[config.mk]
export PLATFORM = ihp-sg13g2
export DESIGN_NAME = trace_capture_flat
export DESIGN_NICKNAME = d
export VERILOG_FILES = /design/src/rtl/trace_pkg.sv /design/src/rtl/trace_capture_if.sv /design/src/rtl/trace_fifo.sv /design/src/rtl/trace_capture.sv /design/src/flat_wrapper.sv
export SDC_FILE = /design/constraint.sdc
export NUM_CORES = 1
export LEC_CHECK = 0
export BUFFER_PORTS_ARGS = -buffer_cell sg13g2_buf_1
export CAP_MARGIN = 10
export CORE_UTILIZATION = 30
export CTS_CLUSTER_DIAMETER = 200
export DETAILED_ROUTE_END_ITERATION = 8
export PLACE_DENSITY = 0.48
export SYNTH_ARGS = -nofsm -noshare
export SYNTH_HDL_FRONTEND = slang
export SYNTH_SLANG_ARGS = --single-unit
[constraint.sdc]
create_clock -name clk -period 3.4 [get_ports clk]
set_input_delay 0.34 -clock clk [delete_from_list [all_inputs] [get_ports clk]]
set_output_delay 0.34 -clock clk [all_outputs]
set_load 0.01 [all_outputs]
[src/rtl/trace_pkg.sv]
// Shared trace types: controller state codes and the captured {pc, result} entry.
package trace_pkg;

  localparam int unsigned TRACE_W = 64;
  localparam int unsigned STATE_W = 3;

  localparam logic [STATE_W-1:0] FETCH     = 3'd0;
  localparam logic [STATE_W-1:0] DECODE    = 3'd1;
  localparam logic [STATE_W-1:0] EXECUTE   = 3'd2;
  localparam logic [STATE_W-1:0] MEMORY    = 3'd3;
  localparam logic [STATE_W-1:0] WRITEBACK = 3'd4;

  typedef struct packed {
    logic [31:0] pc;
    logic [31:0] result;
  } trace_entry_t;

endpackage

[src/rtl/trace_capture_if.sv]
// Read-side handshake of the trace FIFO: the capture block is master, the host drain is slave.
interface trace_capture_if;
  import trace_pkg::*;

  logic         rd_valid;
  logic         rd_ready;
  trace_entry_t rd_data;

  modport master (output rd_valid, output rd_data, input rd_ready);
  modport slave  (input rd_valid, input rd_data, output rd_ready);

endinterface

[src/rtl/trace_fifo.sv]
// Synchronous show-ahead FIFO; level is tracked in its own counter, independent of the pointers.
module trace_fifo #(
  parameter  int unsigned WIDTH = 64,
  parameter  int unsigned DEPTH = 16,
  localparam int unsigned AW    = $clog2(DEPTH)
) (
  input  logic             clk,
  input  logic             reset,
  input  logic             flush,
  input  logic             push,
  input  logic [WIDTH-1:0] din,
  input  logic             pop,
  output logic [WIDTH-1:0] dout,
  output logic [AW:0]      level,
  output logic             full,
  output logic             empty
);

  logic [WIDTH-1:0] mem [DEPTH];
  logic [AW-1:0]    wr_ptr;
  logic [AW-1:0]    rd_ptr;
  logic [AW:0]      level_nxt;
  logic             do_push;
  logic             do_pop;

  assign do_pop  = pop && !empty;
  assign do_push = push && (!full || do_pop);
  assign dout    = mem[rd_ptr];

  always_comb begin
    level_nxt = level;
    if (do_push && !do_pop) begin
      level_nxt = level + 1'b1;
    end else if (!do_push && do_pop) begin
      level_nxt = level - 1'b1;
    end
  end

  always_ff @(posedge clk) begin
    if (reset || flush) begin
      wr_ptr <= '0;
      rd_ptr <= '0;
      level  <= '0;
      full   <= 1'b0;
      empty  <= 1'b1;
    end else begin
      if (do_push) wr_ptr <= wr_ptr + 1'b1;
      if (do_pop)  rd_ptr <= rd_ptr + 1'b1;
      level <= level_nxt;
      full  <= (level_nxt == (AW+1)'(DEPTH));
      empty <= (level_nxt == '0);
    end
  end

  // Storage is not reset; entries are only observable through the pointers.
  always_ff @(posedge clk) begin
    if (do_push) mem[wr_ptr] <= din;
  end

endmodule

[src/rtl/trace_capture.sv]
// Retirement tracer: detects fetch re-entry, logs {pc, result} and keeps retire/drop statistics.
module trace_capture import trace_pkg::*; #(
  parameter  int unsigned        DEPTH      = 16,
  parameter  logic [STATE_W-1:0] TRIG_STATE = FETCH,
  localparam int unsigned        AW         = $clog2(DEPTH)
) (
  input  logic               clk,
  input  logic               reset,
  input  logic               enable,
  input  logic               clear,
  input  logic [STATE_W-1:0] state_in,
  input  logic [31:0]        pc_in,
  input  logic [31:0]        result_in,
  trace_capture_if.master    rd,
  output logic [AW:0]        level,
  output logic               full,
  output logic               overflow,
  output logic [7:0]         drop_count,
  output logic [31:0]        retire_count
);

  logic [STATE_W-1:0] prev_state;
  logic               evt;
  logic               pop;
  logic               push;
  logic               drop;
  logic               fifo_empty;
  trace_entry_t       entry;

  assign entry = '{pc: pc_in, result: result_in};

  // Retirement = rising entry into the trigger state.
  assign evt  = enable && (state_in == TRIG_STATE) && (prev_state != TRIG_STATE);
  assign pop  = !fifo_empty && rd.rd_ready;
  assign push = evt && (!full || pop);
  assign drop = evt && full && !pop;

  assign rd.rd_valid = !fifo_empty;

  trace_fifo #(
    .WIDTH (TRACE_W),
    .DEPTH (DEPTH)
  ) u_fifo (
    .clk   (clk),
    .reset (reset),
    .flush (clear),
    .push  (push),
    .din   (entry),
    .pop   (rd.rd_ready),
    .dout  (rd.rd_data),
    .level (level),
    .full  (full),
    .empty (fifo_empty)
  );

  // prev_state keeps tracking through clear so a clear never fabricates an edge.
  always_ff @(posedge clk) begin
    if (reset) begin
      prev_state   <= TRIG_STATE;
      overflow     <= 1'b0;
      drop_count   <= '0;
      retire_count <= '0;
    end else begin
      prev_state <= state_in;
      if (clear) begin
        overflow     <= 1'b0;
        drop_count   <= '0;
        retire_count <= '0;
      end else begin
        if (evt) retire_count <= retire_count + 1'b1;
        if (drop) begin
          overflow <= 1'b1;
          if (drop_count != 8'hFF) drop_count <= drop_count + 1'b1;
        end
      end
    end
  end

endmodule

[src/flat_wrapper.sv]
// flat-port wrapper written by rule: the top's interface ports become plain ports
module trace_capture_flat import trace_pkg::*;
#(
  parameter  int unsigned        DEPTH      = 16,
  parameter  logic [STATE_W-1:0] TRIG_STATE = FETCH,
  localparam int unsigned        AW         = $clog2(DEPTH)
)
  (clk, reset, enable, clear, state_in, pc_in, result_in, level, full, overflow, drop_count, retire_count, rd_rd_valid, rd_rd_data, rd_rd_ready);
  trace_capture_if rd_i ();
  input  logic clk;
  input  logic reset;
  input  logic enable;
  input  logic clear;
  input  logic [STATE_W-1:0] state_in;
  input  logic [31:0] pc_in;
  input  logic [31:0] result_in;
  output logic [AW:0] level;
  output logic full;
  output logic overflow;
  output logic [7:0] drop_count;
  output logic [31:0] retire_count;
  output wire logic [$bits(rd_i.rd_valid)-1:0] rd_rd_valid;
  output wire logic [$bits(rd_i.rd_data)-1:0] rd_rd_data;
  input wire logic [$bits(rd_i.rd_ready)-1:0] rd_rd_ready;
  assign rd_rd_valid = rd_i.rd_valid;
  assign rd_rd_data = rd_i.rd_data;
  assign rd_i.rd_ready = rd_rd_ready;
  trace_capture #(.DEPTH(DEPTH), .TRIG_STATE(TRIG_STATE)) u_core (.clk(clk), .reset(reset), .enable(enable), .clear(clear), .state_in(state_in), .pc_in(pc_in), .result_in(result_in), .rd(rd_i), .level(level), .full(full), .overflow(overflow), .drop_count(drop_count), .retire_count(retire_count));
endmodule
==> metrics.txt, run 1 <==
status finished with violations; failing checks max-fanout violations; synth warn 1; R2R cell count 9; total grt overflow 0; min-delay src pc_in[19]; Max Buffers Root-to-Sink 4; min cycle time layout 2620 ps; RSZ-0062 raised after global routing false; TritonCTS Sinks 1,087; power per cell area 288 nW/um^2; pre-CTS setup slack between 600 and 700 ps; Hold EP u_core.u_fifo.mem[5][51]; Initial Util 30.2%; R2R Path Start u_core.prev_state[0]; DR pass1 iterations 4; CTS tree done; post_cts resized 0; fin. max-slew vios 0; hold depth 2; Core Area 302,000 um^2; Mapped Area around 90,000 um^2; Slew Limit Headroom 74.1%; CTS Buf Count about 190; worst endpoint required time a little over 3000 ps; H-Tree Level Count 5; Worst Setup Start Kind flop; Hold Buf Count CTS 21; FF-to-FF setup slack 1030 ps; syn_area_per_cell 29.9 um^2; final worst slack 776 ps; final WL between 150,000 and 200,000 um; layout net count about 4,700; vias per std cell slightly below 6; Mapped Cells around 3,000; GRT Total Usage 6.58%; port buffer count 183; vias in the first global route 30,600; Yosys cell types 36; total negative slack 0 ps; Ports 184; Hold Crit Class primary input to flop; Routability Congestion 0.496; leakage power 12,800 nW; root buffer cell buf_16; first-pass GRT wire length 256,000 um; Die H slightly below 600 um; initial antenna violation count 0; max-fanout violation count 1; Worst Skew 18.8 ps; Slew @ Worst Pin ~650 ps; top_reg_cell synth dfrbpq_1; Seq/Total Area, Yosys 58.4%; clk slew on worst S/H paths 20 ps; # setup viols final 0; Initial DRC Count 746; Area Growth Syn to Fin 18.8%; die area between 300,000 and 400,000 um^2; period utilization a little under 80%; count of final hold-check violations 0; post-synthesis register bit count 1,087; dpl hpwl roughly 130,000 um; count of standard-cell rows 145; FF-to-FF End u_core.u_fifo.mem[13][27]; vias 26,800; setup bufs post-CTS 0; Worst Path Class, Setup flop to output port; Post-route DRC 0; largest net degree at the start of global routing 17; Data arrival, critical path 2280 ps; max-cap viol count 0; DRT antenna net count 0; per-cell routed wire length 38.3 um; fraction of final layout cells sized beyond drive strength 1 6.31%; worst skew pair latency ~440 ps; critical path capture point type output port; commonest cells after routing, fill and taps aside 1,087 x dfrbpq_1, 1,087 x tiehi, 1,025 x mux2_1, 545 x buf_1, 320 x mux4_1; die width 586 um; peak fanout along the critical path 8; Max VDD drop around 3.9 mV; n_diodes 0; fmax 381 MHz; n_taps 0
[Yosys cell counts, types with 17 or more instances]
cell / count / area (um^2)
xor2_1: 26 / 377
nor2_1: 61 / 443
dfrbpq_1: 1087 / 53300
buf_16: 18 / 816
nand2_1: 17 / 123
buf_2: 38 / 345
buf_8: 70 / 1650
mux4_1: 320 / 12200
xnor2_1: 24 / 348
buf_4: 18 / 261
mux2_1: 1025 / 18600
buf_1: 223 / 1620
[report_power, final]
group | switching [mW] | total (mW) | internal, mW
sequential | 0.0687 | 17.7 | 17.6
clock | 4.14 | 12.4 | 8.26
combinational | 0.591 | 1.12 | 0.532
[how the worst max path moves through the flow]
stage          slack (ps)                         to  cells past startpoint        start
2_1_floorplan        1770   u_core.u_fifo.mem[3][13]                     11  state_in[1]
3_3_place_gp          730  u_core.u_fifo.mem[13][38]                     10  state_in[1]
3_5_place_dp          690  u_core.u_fifo.mem[13][40]                     10  state_in[1]
4_1_cts               560              rd_rd_data[6]                      5         flop
5_1_grt               460              rd_rd_data[6]                      5         flop
6_report              780              rd_rd_data[6]                      5         flop
[flip-flops by register name (all words and copies together), names as in the netlist, named ones only]
register	cells
u_core.drop_count	8
u_core.overflow	1
u_core.prev_state	3
u_core.retire_count	32
u_core.u_fifo.empty	1
u_core.u_fifo.full	1
u_core.u_fifo.level	5
u_core.u_fifo.mem	1024
u_core.u_fifo.rd_ptr	4
u_core.u_fifo.wr_ptr	4
[stage by stage]
step / hold WS (ps) / area [um^2] / instances / util (%) / power [mW]
final: 138 / 108000 / 4610 / 35.9 / 31.2
after detailed placement: 309 / 99200 / 4387 / 32.8 / 19.0
after global placement: 308 / 99200 / 4387 / 32.8 / 19.0
after floorplan: 299 / 99100 / 4133 / - / 18.5
after CTS: 1.78 / 108000 / 4602 / 35.9 / 31.4
after global routing: 15.7 / 108000 / 4610 / 35.9 / 32.0
[final cells by class]
class / instances / area, um^2
clock buffers: 193 / 8750
flip-flops and latches: 1087 / 53300
multi-input cells: 1579 / 33200
fillers: 18200 / 194000
clock inverters: 1 / 5.44
tie cells: 1087 / 7890
inverters: 13 / 70.8
repair buffers: 650 / 5230
[critical path: stages, from the launching register on]
cell      delay [ps]
dfrbpq_1         380
buf_1            380
buf_1            430
mux4_1           350
mux4_1           210
buf_1            100
[per-layer routing]
layer | up-vias | GRT usage (%) | routed length (um) | part of all wire [%]
Metal1 | 14400 | - | - | -
Metal2 | 12300 | 14.5 | 88100 | 50
Metal3 | 53 | 12.0 | 87400 | 50
Metal4 | 0 | 0 | 773 | 0.44
Metal5 | - | 0 | 0 | 0
[kinds of logic (layout without fill, tap and decap cells)]
| kind of cell | Yosys count | after routing | synth area share (%) |
|---|---|---|---|
| AND/OR/NAND/NOR | 170 | 170 | 1.72 |
| multiplexers | 1345 | 1345 | 33.7 |
| AO/OA/AOI/OAI | 14 | 14 | 0.153 |
| flip-flops | 1087 | 1087 | 58.4 |
| buffers and inverters | 380 | 857 | 5.22 |
| XOR/XNOR | 50 | 50 | 0.795 |
| other | 1 | 1087 | 0.00795 |
No activity file was read; power rests on OpenSTA's default activity.
==> run 2, diff against run 1 <==
==> constraint.sdc (replaced) <==
create_clock -name clk -period 2.6 [get_ports clk]
set_input_delay 0.26 -clock clk [delete_from_list [all_inputs] [get_ports clk]]
set_output_delay 0.26 -clock clk [all_outputs]
set_load 0.01 [all_outputs]
==> metrics.txt, run 2 (synthesis results as in run 1) <==
layout net count 4,730; worst-path cell chain buf_8 > buf_8 > buf_2 > mux4_1 > mux4_1 > buf_1; Clock Power Share between 40% and 50%; Slew @ Worst Pin a little over 500 ps; Worst Setup Start Kind flop; final core area utilization 36.4%; Pwr Total roughly 41 mW; commonest cells after routing, fill and taps aside 1,087 x dfrbpq_1, 1,087 x tiehi, 1,025 x mux2_1, 474 x buf_1, 320 x mux4_1; peak fanout along the critical path 8; Routability Congestion 0.496; total grt overflow 0; worst endpoint required time 2340 ps; DRT antenna net count 0; slowest cell on the critical path dfrbpq_1; port buffer count 183; sw power between 6 and 7 mW; root buffer cell buf_16; fraction of final layout cells sized beyond drive strength 1 8.42%; n_diodes 0; first-pass GRT wire length around 260,000 um; dpl hpwl about 130,000 um; Power Internal 34.7 mW; GR Layer Usage Metal4 0%; Initial Util 30.2%; pre-CTS setup slack 286 ps; H-Tree Level Count 5; placed inst area 100,000 um^2; Max Buffers Root-to-Sink 4; Worst Skew 23.6 ps; status finished with violations; power per cell area 373 nW/um^2; Seq pwr share ~56%; gr busiest metal Metal2; per-cell routed wire length roughly 38 um; DR pass1 iterations 4; clk slew on worst S/H paths 30 ps; final worst slack about 270 ps; CP max stage delay ~430 ps; fin. max-slew vios 0; n_taps 0; largest net degree at the start of global routing 17; Post-route DRC 0; biggest regs u_core.u_fifo.mem (1024), u_core.retire_count (32), u_core.drop_count (8); vias in the first global route 30,800; count of standard-cell rows 145; fmax 429 MHz; combinational power share 3.7%; Slew Limit Headroom around four fifths; Core Area 302,000 um^2; post_cts resized 0; initial antenna violation count 1; final WL ~180,000 um; CTS tree done; failing checks max-fanout violations; max-cap viol count 0; global routing usage on Metal3 a little under an eighth; die width 586 um; min cycle time layout 2330 ps; Die H about 590 um; # setup viols final 0; TritonCTS Sinks 1,087; Final Instance Area 110,000 um^2; total negative slack 0 ps; vias 26,800; Ports 184; period utilization about nine tenths; die area 344,000 um^2; Metal2 global-route usage 14.9%; max-fanout violation count 1; Initial DRC Count 758; Worst path top cell family by delay buffers and inverters; setup bufs post-CTS 0; count of final hold-check violations 0; vias per std cell 5.74; sw frac 15.4%; Hold Buf Count CTS 54; critical path capture point type output port; GRT Total Usage 6.62%; Worst Path Class, Setup flop to output port; Data arrival, critical path 2070 ps; CP bufs+invs 4; Hold Crit Class primary input to flop; CTS Buf Count 186; number of flip-flops under the largest register name 1,024; Area Growth Syn to Fin 20.5%; worst skew pair latency around 440 ps; Biggest register u_core.u_fifo.mem; leakage power 12,800 nW; Max VDD drop 4.87 mV; RSZ-0062 raised after global routing false
-- run 2: changes by cell type in the layout (fill, tap and decap cells not counted), sizes merged --
cell	before	now
buf	814	844
dlygate4sd3	29	56
-- run 2: area by class of cell --
| type | count | area [um^2] |
|---|---|---|
| Inverter | 13 | 70.8 |
| Timing Repair Buffer | 704 | 6660 |
| Clock buffer | 196 | 8890 |
| Clock inverter | 1 | 10.9 |
| Multi-Input combinational cell | 1579 | 33200 |
| Sequential cell | 1087 | 53300 |
| Tie cell | 1087 | 7890 |
| Fill cell | 18000 | 192000 |
-- run 2: power groups by stage --
stage	combinational [mW]	clock, mW	sequential [mW]
after detailed placement	1.49	0	23.3
after floorplan	0.978	0	23.3
after global placement	1.49	0	23.3
after CTS	1.55	16.7	23.1
final	1.50	16.4	23.1
after global routing	1.70	17.3	23.1
-- run 2: stage by stage --
stage / hold slack, ps / instances
2_1_floorplan: 299 / 4133
3_3_place_gp: 300 / 4414
3_5_place_dp: 297 / 4414
4_1_cts: 0.208 / 4665
5_1_grt: 7.48 / 4667
6_report: 126 / 4667
-- run 2: metal layers --
metal | part of all wire (%) | up-vias | wire length (um)
Metal5 | 0 | - | 0
Metal4 | 0.31 | 0 | 541
Metal3 | 48 | 47 | 85900
Metal2 | 51 | 12200 | 90700
Metal1 | - | 14500 | -
-- run 2: path summary, 6_finish.rpt --
| path | slack [ps] | depth (start not counted) | to | start |
|---|---|---|---|---|
| min reg2reg | 300 | 2 | u_core.overflow | u_core.overflow |
| min | 130 | 2 | u_core.u_fifo.mem[4][50] | pc_in[18] |
| max reg2reg | 510 | 8 | u_core.u_fifo.mem[7][56] | u_core.u_fifo.empty |
| max | 270 | 6 | rd_rd_data[21] | flop |
==> run 3, diff against run 2 <==
--- a/config.mk
+++ b/config.mk
@@ -7,6 +7,7 @@
 export LEC_CHECK = 0
 export BUFFER_PORTS_ARGS = -buffer_cell sg13g2_buf_1
 export CAP_MARGIN = 10
+export CORE_ASPECT_RATIO = 1.5
 export CORE_UTILIZATION = 30
 export CTS_CLUSTER_DIAMETER = 200
 export DETAILED_ROUTE_END_ITERATION = 8
==> constraint.sdc (replaced) <==
create_clock -name clk -period 2.6 [get_ports clk]
set_input_delay 0.13 -clock clk [delete_from_list [all_inputs] [get_ports clk]]
set_output_delay 0.13 -clock clk [all_outputs]
set_load 0.01 [all_outputs]
==> metrics.txt, run 3 (synthesis results as in run 1) <==
status finished with violations; failing checks max-fanout violations; slowest cell on the critical path buf_1; Slew Limit Headroom 76.7%; CTS Buf Count 185; n_taps 0; leakage power between 10,000 and 15,000 nW; DRT antenna net count 0; RSZ-0062 raised after global routing false; worst skew pair latency 440 ps; Hold Crit Class primary input to flop; Data arrival, critical path roughly 2100 ps; Core Area 303,000 um^2; fin. max-slew vios 0; # setup viols final 0; CTS tree done; die area 345,000 um^2; commonest cells after routing, fill and taps aside 1,087 x dfrbpq_1, 1,087 x tiehi, 1,025 x mux2_1, 515 x buf_1, 320 x mux4_1; hold_ws 109 ps; count of final hold-check violations 0; total grt overflow 0; Max VDD drop 4.50 mV; vias 27,400; final worst slack roughly 380 ps; clk slew on worst S/H paths roughly 30 ps; CP max stage delay 380 ps; die width 485 um; Non-Filler Instances 4,680; per-cell routed wire length 39.1 um; count of standard-cell rows 178; Initial Util 30.2%; H-Tree Level Count 5; critical path capture point type output port; DR pass1 iterations 4; min cycle time layout 2220 ps; Worst Skew ~16 ps; initial antenna violation count 3; max-fanout violation count 1; power per cell area 373 nW/um^2; Slew @ Worst Pin 585 ps; port buffer count 183; n_diodes 0; vias per std cell 5.85; Routability Congestion 0.497; min-delay src rd_rd_ready; Ports 184; layout net count 4,745; period utilization between 80% and 90%; post_cts resized 0; pre-CTS setup slack 430 ps; root buffer cell buf_16; final WL 183,000 um; Biggest register u_core.u_fifo.mem; TritonCTS Sinks 1,087; worst-path cell chain buf_4 > buf_1 > mux4_1 > mux4_1 > buf_1; Area Growth Syn to Fin 20.3%; total negative slack 0 ps; R2R Path Start u_core.u_fifo.empty; Worst Path Class, Setup flop to output port; Initial DRC Count between 800 and 900; first-pass GRT wire length 265,000 um; Max Buffers Root-to-Sink 4; Post-route DRC 0; number of flip-flops under the largest register name 1,024; max-cap viol count 0; vias in the first global route 31,100; dpl hpwl ~140,000 um; largest net degree at the start of global routing 17; worst endpoint required time roughly 2500 ps; Die H 710 um; GRT Total Usage 6.84%; fmax around 450 MHz; peak fanout along the critical path 8; biggest regs u_core.u_fifo.mem (1024), u_core.retire_count (32), u_core.drop_count (8); fraction of final layout cells sized beyond drive strength 1 around 7.5%; Worst Setup Start Kind flop; Placed Cells 4,419
==> run 3: layout make-up <==
cell class / instances / area, um^2
clock inverters: 1 / 5.44
inverters: 13 / 70.8
tie cells: 1087 / 7890
clock buffers: 193 / 8750
repair buffers: 720 / 6600
flip-flops and latches: 1087 / 53300
multi-input cells: 1579 / 33200
fillers: 18100 / 193000
==> run 3: metrics by stage <==
| stage | cell area, um^2 | utilization [%] | power [mW] |
|---|---|---|---|
| 3_5_place_dp | 99900 | 33.0 | 24.8 |
| 6_report | 110000 | 36.3 | 40.9 |
| 3_3_place_gp | 99900 | 33.0 | 24.8 |
| 4_1_cts | 110000 | 36.3 | 41.2 |
| 5_1_grt | 110000 | 36.3 | 42.0 |
| 2_1_floorplan | 99100 | - | 24.2 |
==> run 3: final timing paths <==
| kind | endpoint | slack (ps) | cells past startpoint |
|---|---|---|---|
| setup / recovery | rd_rd_data[58] | 380 | 5 |
| hold / removal | u_core.u_fifo.rd_ptr[0] | 110 | 4 |
| setup reg to reg | u_core.u_fifo.mem[7][38] | 560 | 8 |
| hold reg to reg | u_core.u_fifo.mem[11][42] | 310 | 1 |
==> run 3: worst max-delay path, delay by kind of cell, from the launching register on <==
| family | cells | cell delay (ps) |
|---|---|---|
| buffers and inverters | 3 | 730 |
| DFF | 1 | 340 |
| muxes | 2 | 580 |
==> run 3: per-layer routing <==
metal   GRT usage (%)  wire (um)  part of all wire (%)  vias up
Metal1              -          -                     -    14600
Metal2           16.6      99800                    54    12700
Metal3           11.2      82900                    45       70
Metal4              0        487                  0.27        4
Metal5              0         28                 0.015        -
==> run 3: power breakdown <==
part / internal (mW) / switching, mW
registers: 23.0 / 0.0920
clock network: 10.8 / 5.45
logic: 0.729 / 0.816
total: 34.6 / 6.36
==> run 3: what timing repair did <==
item                                    CTS  global route
setup buffers                             0             0
hold buffers                             67             0
endpoints found under the setup margin    0             0
endpoints found under the hold margin   356             0
